--- src/rtl/crf_lite_cfg_master.sv ---
// crf_lite_cfg_master: AXI4-Lite initiator that writes the start register, polls status until done/irq,
// then reports done or error with a sticky error code.
module crf_lite_cfg_master #(
  parameter int AXI_DATA_WIDTH = 32,
  parameter int AXI_ADDR_WIDTH = 32,
  parameter logic [AXI_ADDR_WIDTH-1:0] START_ADDR = 'h0,
  parameter logic [AXI_DATA_WIDTH-1:0] START_VAL = 'h1,
  parameter logic [AXI_ADDR_WIDTH-1:0] STATUS_ADDR = 'h4,
  parameter logic [AXI_DATA_WIDTH-1:0] DONE_MASK = 'h1,
  parameter int POLL_INTERVAL = 16,
  parameter int TIMEOUT = 2**20
) (
  input  logic                        clk,
  input  logic                        rst,
  input  logic                        go,
  output logic                        busy,
  output logic                        done,
  output logic                        error,
  output logic [1:0]                  err_code,
  output logic [AXI_DATA_WIDTH-1:0]   status_rdata,
  input  logic                        interrupt_updone,
  output logic                        m_axi_awvalid,
  input  logic                        m_axi_awready,
  output logic [AXI_ADDR_WIDTH-1:0]   m_axi_awaddr,
  output logic [2:0]                  m_axi_awprot,
  output logic                        m_axi_wvalid,
  input  logic                        m_axi_wready,
  output logic [AXI_DATA_WIDTH-1:0]   m_axi_wdata,
  output logic [AXI_DATA_WIDTH/8-1:0] m_axi_wstrb,
  input  logic                        m_axi_bvalid,
  output logic                        m_axi_bready,
  input  logic [1:0]                  m_axi_bresp,
  output logic                        m_axi_arvalid,
  input  logic                        m_axi_arready,
  output logic [AXI_ADDR_WIDTH-1:0]   m_axi_araddr,
  output logic [2:0]                  m_axi_arprot,
  input  logic                        m_axi_rvalid,
  output logic                        m_axi_rready,
  input  logic [AXI_DATA_WIDTH-1:0]   m_axi_rdata,
  input  logic [1:0]                  m_axi_rresp
);
  localparam int PW = $clog2(POLL_INTERVAL + 1);
  localparam int TW = $clog2(TIMEOUT + 1);
  typedef enum logic [2:0] {S_IDLE, S_WR, S_WR_B, S_POLL, S_RD, S_RD_R, S_DONE, S_ERR} state_t;
  state_t r_state, w_next;
  logic r_aw_pend, r_w_pend, r_irq_seen;
  logic [PW-1:0] r_poll_cnt;
  logic [TW-1:0] r_to_cnt;
  logic [1:0] r_err_code;
  logic [AXI_DATA_WIDTH-1:0] r_status;
  logic w_aw_ok, w_w_ok, w_poll_last, w_timeout, w_rd_done, w_polling;
  assign w_aw_ok     = !r_aw_pend || m_axi_awready;
  assign w_w_ok      = !r_w_pend || m_axi_wready;
  assign w_poll_last = r_poll_cnt == PW'(POLL_INTERVAL - 1);
  assign w_timeout   = r_to_cnt >= TW'(TIMEOUT);
  assign w_rd_done   = (m_axi_rdata & DONE_MASK) != '0;
  assign w_polling   = r_state == S_POLL || r_state == S_RD || r_state == S_RD_R;
  always_ff @(posedge clk or posedge rst) begin
    if (rst) r_state <= S_IDLE;
    else r_state <= w_next;
  end
  always_comb begin
    w_next = r_state;
    case (r_state)
      S_IDLE: w_next = go ? S_WR : S_IDLE;
      S_WR:   w_next = (w_aw_ok && w_w_ok) ? S_WR_B : S_WR;
      S_WR_B: w_next = !m_axi_bvalid ? S_WR_B : (m_axi_bresp == 2'b00) ? S_POLL : S_ERR;
      S_POLL: w_next = r_irq_seen ? S_DONE : w_timeout ? S_ERR : w_poll_last ? S_RD : S_POLL;
      S_RD:   w_next = m_axi_arready ? S_RD_R : S_RD;
      S_RD_R: w_next = !m_axi_rvalid ? S_RD_R : (m_axi_rresp != 2'b00) ? S_ERR :
                       (w_rd_done || r_irq_seen) ? S_DONE : S_POLL;
      default: w_next = S_IDLE;
    endcase
  end
  always_comb begin
    busy          = r_state != S_IDLE;
    done          = r_state == S_DONE;
    error         = r_state == S_ERR;
    m_axi_bready  = r_state == S_WR_B;
    m_axi_arvalid = r_state == S_RD;
    m_axi_rready  = r_state == S_RD_R;
  end
  always_ff @(posedge clk or posedge rst) begin
    if (rst) begin
      r_aw_pend  <= 1'b0;
      r_w_pend   <= 1'b0;
      r_irq_seen <= 1'b0;
      r_poll_cnt <= '0;
      r_to_cnt   <= '0;
      r_err_code <= 2'd0;
      r_status   <= '0;
    end else begin
      if (r_state == S_IDLE && go) begin
        r_aw_pend  <= 1'b1;
        r_w_pend   <= 1'b1;
        r_irq_seen <= 1'b0;
        r_err_code <= 2'd0;
      end else begin
        if (m_axi_awready) r_aw_pend <= 1'b0;
        if (m_axi_wready) r_w_pend <= 1'b0;
        if (w_polling && interrupt_updone) r_irq_seen <= 1'b1;
      end
      r_poll_cnt <= (r_state == S_POLL) ? r_poll_cnt + 1'b1 : '0;
      // Counter saturates at TIMEOUT so a long RD/RD_R stall cannot wrap it.
      r_to_cnt <= (r_state == S_WR_B) ? '0 : (w_polling && !w_timeout) ? r_to_cnt + 1'b1 : r_to_cnt;
      if (w_next == S_ERR && r_state != S_ERR)
        r_err_code <= (r_state == S_WR_B) ? 2'd1 : (r_state == S_RD_R) ? 2'd2 : 2'd3;
      if (r_state == S_RD_R && m_axi_rvalid) r_status <= m_axi_rdata;
    end
  end
  assign err_code      = r_err_code;
  assign status_rdata  = r_status;
  assign m_axi_awvalid = r_aw_pend;
  assign m_axi_wvalid  = r_w_pend;
  assign m_axi_awaddr  = START_ADDR;
  assign m_axi_wdata   = START_VAL;
  assign m_axi_araddr  = STATUS_ADDR;
  assign m_axi_awprot  = 3'b000;
  assign m_axi_arprot  = 3'b000;
  assign m_axi_wstrb   = '1;
endmodule
--- config.mk ---
export PLATFORM = asap7
export DESIGN_NAME = crf_lite_cfg_master
export DESIGN_NICKNAME = d
export VERILOG_FILES = /design/src/rtl/crf_lite_cfg_master.sv
export SDC_FILE = /design/constraint.sdc
export NUM_CORES = 1
export LEC_CHECK = 0
export ABC_AREA = 1
export BUFFER_PORTS_ARGS = -buffer_cell BUFx2_ASAP7_75t_R
export CORE_MARGIN = 1.2
export CORE_UTILIZATION = 30
export CORNER = BC
export CTS_BUF_LIST = BUFx8_ASAP7_75t_R
export CTS_CLUSTER_SIZE = 25
export DETAILED_ROUTE_END_ITERATION = 10
export GPL_ROUTABILITY_DRIVEN = 0
export HOLD_SLACK_MARGIN = 12.0
export PLACE_DENSITY_LB_ADDON = 0.2
export SLEW_MARGIN = 0
export SYNTH_ARGS = -nofsm -noshare
export SYNTH_HDL_FRONTEND = slang
export SYNTH_SLANG_ARGS = --single-unit
--- constraint.sdc ---
# times in ps, capacitances in fF
create_clock -name clk -period 270 [get_ports clk]
set_clock_uncertainty 20 [all_clocks]
set_input_delay 67.5 -clock clk [delete_from_list [all_inputs] [get_ports clk]]
set_output_delay 67.5 -clock clk [all_outputs]
set_load 1 [all_outputs]
==> run_results.csv, run 1 <==
group,metric,value,unit
outcome,outcome,"complete, no violations",
power,p_leak,29.8,nW
cells_and_area,finish.utilization,36.5,%
die,dieArea,267,µm²
global_routing,grt_max_degree,50,
die,fp-row-count,51,
power,ir_worst_vdd,4340,µV
route,drcViolationCount,0,
timing,tns,0,ps
clock_tree,cts-htree-levels,3,
placement,place_area,67.0,µm²
power,p_per_area,23300,mW/mm²
synth,ys_top_cells_by_area,"DFFASRHQNx1, BUFx2, AND3x1",
timing,rsz0062_at_grt,"false",
cells_and_area,drive_gt1_share,23.8,%
global_routing,grt_pass1_vias,3981,
global_routing,grt_pass1_wl,1960,µm
setup_path,worst-setup-path-type,"reg2out",
timing,setup_viol,0,
setup_path,cp.required,183,ps
die,pin_count,193,
route,drt-total-wl,1260,µm
setup_path,slowest_stage,"DFFASRHQNx1",
synth,synth.distinct_cells,30,
setup_path,critPathMaxStageDelay,58,ps
job,maxCapViolCount,0,
timing,hold_viol,0,
synth,ys_ff_latch,66,
clock_tree,cts_hold_buf,0,
route,antenna_left,0,
cells_and_area,area_growth,19.5,%
route,dr.pass1.iters,3,
route,vias,4023,
clock_tree,clock_latency,40,ps
timing,fmax,3810,MHz
timing,finalCritPeriodShare,97.2,%
clock_tree,cts_buffers,9,
global_routing,grt_use_total,5.68,%
setup_path,critPathMaxFanout,8,
route,via_per_inst,5.42,
synth,yosys.area.top_type_share,42.9,%
placement,pre_cts_slack,21.4,ps
clock_tree,cts_buffer_depth,2,
placement,portBuffers,86,
route,wl_per_cell,1.69,µm
setup_path,crit_family,"flip-flops",
route,drt_iter0_drc,93,
cells_and_area,num_antenna_cells,0,
clock_tree,cts_tree,"done",
synth,synth_area,58.3,µm²
cells_and_area,fill_cells,1012,
clock_tree,cts.clk_slew.worst_paths,12,ps
die,fp.dieW,16.3,µm
die,fp.dieH,16.3,µm
power,p_total,1.62,mW
clock_tree,clock-sinks,66,
worst_hold_path,hp-class,"reg2reg",
setup_path,cp-end-kind,"output pin",
timing,finalWorstSetupSlack,7.45,ps
cells_and_area,final_nets,680,
synth,ys_warn_count,1,
die,start_util,30.5,%
cells_and_area,fin_area,69.7,µm²
timing,slew_headroom,78.4,%
setup_path,worstPathCellList,"NAND2x2 > NOR2x2 > BUFx2",
clock_tree,root_buffer,"BUFx8",
timing,slew_viol_final,0,
setup_path,path_buf_inv,1,
synth,ys_seq_area_share,42.9,%
synth,syn_avg_cell_area,0.123,µm²
placement,hpwl,991,µm
setup_path,cp.arrival,175,ps
synth,netlist_instances,475,
setup_path,crit_path_start_kind,"register",
die,core_area,191,µm²
timing,worstMarginPinSlew,69.0,ps
timing,fin_crit,263,ps
global_routing,gr-total-overflow,0,
synth,yosys.area.top_type,"DFFASRHQNx1",
## placed cells by master (no fill, tap or decap), types with 11 or more instances in the layout
master,count
TIEHIx1,72
DFFASRHQNx1,66
INVx1,71
AND3x1,51
BUFx3,11
TIELOx1,100
BUFx2,86
AO21x1,38
NOR2x1,29
NAND2x1,19
OAI21x1,17
## report_power, final
part           leakage (nW)  total [mW]  internal, mW  switching (mW)
sequential             7.06       0.544         0.483          0.0614
combinational          20.9       0.745         0.327           0.419
clock                  1.88       0.333         0.180           0.153
total                  29.8        1.62         0.989           0.633
## synth_stat cells (all sizes together)
library cell,number
AOI211,2
AND2,10
OR4,1
NOR2,33
OAI21,17
AO21,38
AND4,1
AO32,1
OA21,7
AOI21,9
DFFASRHQN,66
BUF,120
NAND2,22
OR2,5
AND3,51
OR3,1
TIELO,1
AOI221,2
NAND3,7
NOR3,2
INV,78
TIEHI,1
## logic make-up after synthesis
kind of cell,share of synthesized area (%)
DFF,42.9
other,0.150
buffers and inverters,21.4
AOI/OAI and AO/OA,13.6
and+or+nand+nor,21.9
## what timing repair did
item                                   CTS  global route
pin swaps                                0             2
setup buffers                            2             2
setup endpoints to repair                2             2
endpoints found under the hold margin    0             0
gates resized for setup                  1             0
gates cloned                             0             0
## per-stage QoR
step                hold slack, ps  std cells
floorplan                     16.9        645
global placement              18.1        722
detailed placement            18.7        722
CTS                           18.2        740
global route                  19.5        742
finish                        18.3        742
## worst paths after layout
check,to,slack [ps],start,cells past startpoint
setup / recovery,m_axi_rready,7,r_state[1],3
hold / removal,err_code[0],18,err_code[0],1
setup reg to reg,r_to_cnt[8],20,r_state[1],10
hold reg to reg,err_code[0],18,err_code[0],1
max in group asynchronous,r_to_cnt[14],148,rst,3
min in group asynchronous,status_rdata[1],19,rst,2
## per-layer routing
| metal | routed length (µm) | up-vias | global-route usage, % |
|---|---|---|---|
| M1 | - | 1524 | - |
| M4 | 136 | 107 | 2.06 |
| M2 | 498 | 2133 | 13.1 |
| M7 | 0 | - | 0 |
| M5 | 93 | 0 | 2.65 |
| M3 | 529 | 259 | 10.3 |
| M6 | 0 | 0 | 0 |
## flip-flops by register name, summed over array words and instances, names as in the netlist
name and flops:
r_to_cnt 21, status_rdata 32, m_axi_wvalid 1, r_poll_cnt 5, m_axi_awvalid 1, r_irq_seen 1, r_state 3, err_code 2
## final cells by class
cell class / count / area [µm²] / area share, %
clock buffer: 10 / 1.75 / 2.51
tie: 172 / 7.52 / 10.8
multi-input combinational: 209 / 20.8 / 29.8
clock inverter: 6 / 0.496 / 0.711
tap: 102 / 2.97 / 4.27
timing repair buffer: 99 / 7.52 / 10.8
sequential: 66 / 25.0 / 35.9
inverter: 78 / 3.65 / 5.23
Power figures use the tool's default switching activity.
==> inputs of run 2 (changes only) <==
--- a/config.mk
+++ b/config.mk
@@ -5,7 +5,6 @@
 export SDC_FILE = /design/constraint.sdc
 export NUM_CORES = 1
 export LEC_CHECK = 0
-export ABC_AREA = 1
 export BUFFER_PORTS_ARGS = -buffer_cell BUFx2_ASAP7_75t_R
 export CORE_MARGIN = 1.2
 export CORE_UTILIZATION = 30
==> run 2 against run 1 <==
  * Design area down 4.4%
  * Maximum frequency down 0.27%
  * Worst hold slack worse by 4.2 ps
  * Global-route usage decreased by 0.12 points
  * Clock power down 2%
  * Via count decreased by 4.2%
  * Cell count down 7.5%
  * First-iteration DRC count decreased by 39%
  * Non-clock buffer count down 1
  * Critical path depth grew 2
  * Clock-buffer cell count down 1
  * Sequential cell count unchanged
  * Largest power group unchanged
  * Highest routed layer unchanged
==> run_results.csv, run 2 <==
group,metric,value,unit
job,maxCapViolCount,0,
clock_tree,cts_buffer_depth,2,
worst_hold_path,hp-class,"in2reg",
power,p_leak,27.8,nW
route,vias,3853,
synth,netlist_instances,425,
synth,yosys.area.top_type_share,44.9,%
clock_tree,cts_buffers,9,
cells_and_area,largest_reg_flops,32,
route,topRoutingLayerUsed,"M5",
power,seq_power_share,33.0,%
timing,slew_headroom,67.4,%
placement,place_area,64.3,µm²
power,power_frac_clock,19.3,%
power,p_int,1.08,mW
clock_tree,cts_tree,"done",
setup_path,r2r_end,"r_to_cnt[19]",
synth,netlist_top_cells_count,"BUFx2, DFFASRHQNx1, INVx1",
worst_hold_path,worst_hold_startpoint,"m_axi_awready",
die,core_area,179,µm²
clock_tree,root_buffer,"BUFx8",
clock_tree,clock_latency,41,ps
route,drt-total-wl,1190,µm
setup_path,cp-end-kind,"output pin",
setup_path,worstPathCellList,"BUFx3 > AND2x2 > NAND2x2 > INVx1 > BUFx2",
synth,ys_seq_area_share,44.9,%
global_routing,grt_pass1_vias,3597,
synth,syn_avg_cell_area,0.131,µm²
power,p_sw_share,35.7,%
setup_path,worst-setup-path-type,"reg2out",
synth,synth.distinct_cells,30,
cells_and_area,final_common_cell,"TIELOx1",
setup_path,cp.arrival,176,ps
route,drcViolationCount,0,
cells_and_area,final_cell_mix,"TIELOx1, BUFx2, TIEHIx1",
route,antenna_left,0,
power,ir_worst_vdd,5550,µV
clock_tree,clock-sinks,66,
cells_and_area,fin_area,66.7,µm²
power,p_per_area,25300,mW/mm²
cells_and_area,num_antenna_cells,0,
synth,ys_ff_latch,66,
timing,tns,0,ps
timing,hold_viol,0,
route,drt_iter0_drc,57,
setup_path,rr_worst_depth,7,
timing,setup_viol,0,
worst_hold_path,holdPathEnd,"m_axi_awvalid",
power,p_comb_share,47.6,%
clock_tree,cts-htree-levels,3,
cells_and_area,final_cells,686,
timing,worstMarginPinSlew,104,ps
global_routing,grt_pass1_wl,1860,µm
synth,ys_warn_count,1,
clock_tree,cts_hold_buf,0,
synth,synthFlopType,"DFFASRHQNx1",
global_routing,grt_use_total,5.56,%
placement,dpl.cell_count,669,
outcome,outcome,"complete, no violations",
cells_and_area,drive_gt1_share,33.8,%
timing,fin_crit,263,ps
setup_path,cp.required,183,ps
setup_path,ff2ff_setup_slack,22,ps
route,via_per_inst,5.62,
setup_path,critPathMaxStageDelay,45,ps
cells_and_area,area_growth,19.7,%
die,pin_count,193,
synth,ys_top_cells_by_area,"DFFASRHQNx1, BUFx2, OA21x2",
setup_path,regToRegStartpoint,"r_state[2]",
synth,yosysMostFrequentCell,"BUFx2",
global_routing,grt_max_degree,33,
setup_path,crit_path_start_kind,"register",
synth,synth_area,55.7,µm²
timing,fmax,3800,MHz
timing,rsz0062_at_grt,"false",
die,fp-row-count,49,
timing,slew_viol_final,0,
die,dieArea,257,µm²
die,fp.dieW,16.0,µm
die,fp.dieH,16.0,µm
synth,yosys.area.top_type,"DFFASRHQNx1",
clock_tree,cts.clk_slew.worst_paths,13,ps
placement,hpwl,930,µm
placement,portBuffers,86,
route,wirelength_m2,471,µm
route,dr_wl_m3,504,µm
worst_hold_path,whs_path_depth,2,
power,power.net_switching,602,µW
cells_and_area,final_nets,628,
timing,finalCritPeriodShare,97.5,%
route,wl_m4,114,µm
global_routing,gr-total-overflow,0,
setup_path,slowest_stage,"DFFASRHQNx1",
die,start_util,31.1,%
route,dr.pass1.iters,4,
setup_path,critPathMaxFanout,8,
route,wl_per_cell,1.73,µm
synth,synthArstFlopShare,100,%
## run 2: cell count changes in the layout (fill, tap and decap cells not counted), sizes merged, moves of 11 or more
cell	previous run	this run
NAND2	22	9
INV	84	57
NOR2	33	2
AND2	10	22
XOR2	0	11
OR3	1	12
OA21	7	36
AND3	51	13
## run 2: worst max path at each step
stage | start | to | slack (ps) | depth (start not counted)
CTS | r_state[0] | m_axi_bready | 2 | 5
finish | r_state[0] | m_axi_bready | 7 | 5
detailed placement | m_axi_rresp[0] | err_code[0] | 27 | 7
floorplan | r_to_cnt[0] | r_to_cnt[19] | 35 | 5
global route | r_state[0] | m_axi_bready | 0.8 | 5
global placement | m_axi_rresp[0] | err_code[0] | 28 | 7
## run 2: per-stage QoR
step	setup WS (ps)	power (mW)	utilization [%]	hold WS, ps
global route	0.786	1.76	37.2	13.1
detailed placement	26.7	1.36	35.9	22.7
CTS	1.58	1.70	37.2	13.3
floorplan	35.1	1.20	-	20.3
finish	6.74	1.69	37.2	14.2
global placement	27.9	1.36	35.9	21.9
## run 2: kinds of logic (layout without fill, tap and decap cells)
logic type | count (synthesis) | in the layout | share of synthesized area [%]
other | 2 | 172 | 0.157
AND/OR/NAND/NOR | 79 | 79 | 13.3
XOR/XNOR | 12 | 12 | 3.45
buffers and inverters | 171 | 164 | 20.2
AO/OA/AOI/OAI | 95 | 95 | 18.0
flip-flops | 66 | 66 | 44.9
## run 2: power groups by stage
stage | Combinational [mW] | Sequential [mW] | Clock (mW)
floorplan | 0.637 | 0.560 | 0
global placement | 0.797 | 0.566 | 0
detailed placement | 0.798 | 0.566 | 0
CTS | 0.805 | 0.558 | 0.334
global route | 0.849 | 0.563 | 0.345
finish | 0.803 | 0.557 | 0.326
## run 2: critical path, delay by kind of cell (launching register included)
kind / cells / cell delay (ps)
DFF: 1 / 45
and+or+nand+nor: 2 / 37
buffers and inverters: 3 / 51
## run 2: metal layers
layer,vias up,GRT usage [%]
M1,1412,-
M2,2026,12.6
M3,306,9.39
M4,109,2.27
M5,0,3.30
M6,0,0
M7,-,0
## run 2: cell type report
class	instances	area, µm²
Tie cell	172	7.52
Inverter	50	2.23
Tap cell	98	2.86
Multi-Input combinational cell	186	19.4
Sequential cell	66	25.0
Clock inverter	7	0.627
Timing Repair Buffer	98	7.44
Fill cell	932	113
Clock buffer	9	1.57
## run 2: timing repair
action,in CTS,in global routing
setup endpoints to repair,1,1
endpoints found under the hold margin,0,0
gates resized for setup,0,1
pin swaps,0,0
setup buffers,1,0
==> inputs of run 3 (changes only) <==
--- a/config.mk
+++ b/config.mk
@@ -6,6 +6,7 @@
 export NUM_CORES = 1
 export LEC_CHECK = 0
 export BUFFER_PORTS_ARGS = -buffer_cell BUFx2_ASAP7_75t_R
+export CORE_ASPECT_RATIO = 1.2
 export CORE_MARGIN = 1.2
 export CORE_UTILIZATION = 30
 export CORNER = BC
==> run 3 against run 2 <==
  * Combinational power about the same
  * Cell count is 1.5% higher
  * Register-to-register slack better by 4 ps
  * Maximum frequency up 2.1%
  * Worst hold slack improved by 1.2 ps
  * Global-route usage rose by 0.18 points
  * Routed wire length is 4.5% higher
  * Non-clock buffer count did not move
==> run_results.csv, run 3 (synthesis gave the netlist of run 2 again) <==
group,metric,value,unit
outcome,outcome,"complete, no violations",
cells_and_area,num_antenna_cells,0,
clock_tree,cts-htree-levels,3,
worst_hold_path,whs_path_depth,2,
clock_tree,clock-sinks,66,
clock_tree,cts.clk_slew.worst_paths,11,ps
route,wirelength_m2,477,µm
setup_path,path_buf_inv,3,
setup_path,critPathMaxStageDelay,53,ps
setup_path,ff2ff_setup_slack,26,ps
clock_tree,cts_tree,"done",
setup_path,cp-end-kind,"output pin",
cells_and_area,largest_reg_flops,32,
die,dieArea,257,µm²
power,p_per_area,25300,mW/mm²
timing,fin_crit,258,ps
cells_and_area,final_nets,628,
setup_path,slowest_stage,"DFFASRHQNx1",
route,dr.pass1.iters,3,
clock_tree,clock_latency,40,ps
route,wl_per_cell,1.79,µm
clock_tree,cts_buffer_depth,2,
global_routing,grt_max_degree,47,
route,topRoutingLayerUsed,"M5",
cells_and_area,final_cell_mix,"TIELOx1, BUFx2, TIEHIx1",
worst_hold_path,hp-class,"in2reg",
timing,fmax,3880,MHz
placement,dpl.cell_count,678,
cells_and_area,fin_area,66.9,µm²
setup_path,worstPathCellList,"INVx1 > NAND2x1 > INVx1 > BUFx2",
timing,tns,0,ps
route,drcViolationCount,0,
setup_path,crit_path_start_kind,"register",
job,maxCapViolCount,0,
power,ir_worst_vdd,5980,µV
cells_and_area,final_common_cell,"TIELOx1",
clock_tree,cts_buffers,9,
timing,hold_viol,0,
die,fp-row-count,54,
cells_and_area,finish.utilization,37.1,%
route,via_per_inst,5.48,
die,core_area,180,µm²
route,wl_m4,110,µm
setup_path,cp.arrival,170,ps
setup_path,rr_worst_depth,5,
setup_path,r2r_end,"r_to_cnt[19]",
setup_path,critPathMaxFanout,6,
die,start_util,30.9,%
cells_and_area,final_cells,696,
timing,worstMarginPinSlew,75.3,ps
setup_path,regToRegStartpoint,"r_to_cnt[2]",
worst_hold_path,worst_hold_startpoint,"m_axi_awready",
route,drt_iter0_drc,95,
placement,portBuffers,86,
global_routing,grt_pass1_wl,1890,µm
timing,finalCritPeriodShare,95.5,%
timing,setup_viol,0,
cells_and_area,drive_gt1_share,33.7,%
timing,rsz0062_at_grt,"false",
setup_path,crit_family,"buffers and inverters",
global_routing,grt_use_total,5.73,%
cells_and_area,area_growth,20.1,%
route,vias,3814,
die,pin_count,193,
global_routing,gr-total-overflow,0,
setup_path,crit_top_cell,"INVx1",
die,fp.dieH,17.3,µm
route,drt-total-wl,1240,µm
timing,slew_viol_final,0,
die,fp.dieW,14.8,µm
route,antenna_left,0,
global_routing,grt_pass1_vias,3682,
setup_path,worst-setup-path-type,"reg2out",
setup_path,cp.required,183,ps
timing,slew_headroom,76.5,%
worst_hold_path,holdPathEnd,"m_axi_awvalid",
power,p_leak,27.7,nW
placement,hpwl,969,µm
route,dr_wl_m3,572,µm
placement,place_area,64.5,µm²
clock_tree,root_buffer,"BUFx8",
timing,timing.hold.ws,15.3,ps
[run 3: repair_timing]
action,4_1_cts,5_1_grt
setup buffers,0,2
gates resized for setup,0,0
hold buffers,0,0
setup endpoints to repair,0,1
[run 3: worst max path at each step]
stage | start | end | cells past startpoint | slack [ps]
after floorplan | r_to_cnt[0] | r_to_cnt[19] | 5 | 35
after global placement | m_axi_rresp[0] | err_code[0] | 7 | 28
after detailed placement | m_axi_rresp[0] | err_code[0] | 7 | 25
after CTS | r_state[0] | m_axi_bready | 4 | 3
after global routing | r_state[1] | m_axi_bready | 4 | 3
final | r_state[1] | m_axi_bready | 4 | 12
[run 3: through the flow]
stage | total power [mW] | setup slack, ps
floorplan | 1.20 | 35.1
global placement | 1.36 | 27.8
detailed placement | 1.37 | 25.0
CTS | 1.70 | 3.28
global route | 1.77 | 2.79
finish | 1.70 | 12.0
[run 3: layout make-up]
| class | count | area (µm²) |
|---|---|---|
| sequential | 66 | 25.0 |
| clock buffer | 11 | 1.92 |
| tie | 172 | 7.52 |
| fill | 964 | 113 |
| inverter | 50 | 2.23 |
| timing repair buffer | 98 | 7.38 |
| multi-input combinational | 186 | 19.4 |
| clock inverter | 5 | 0.335 |
| tap | 108 | 3.15 |
[run 3: report_power, final]
| part | internal, mW | switching [mW] | leakage [nW] |
|---|---|---|---|
| registers | 0.499 | 0.0613 | 7.34 |
| clock network | 0.191 | 0.142 | 1.89 |
| logic | 0.418 | 0.385 | 18.5 |
[run 3: metal layers]
layer,track usage (%),vias to the layer above
M7,0,-
M6,0,0
M5,2.53,0
M4,2.45,108
M3,11.1,274
M2,12.1,2020
M1,-,1412
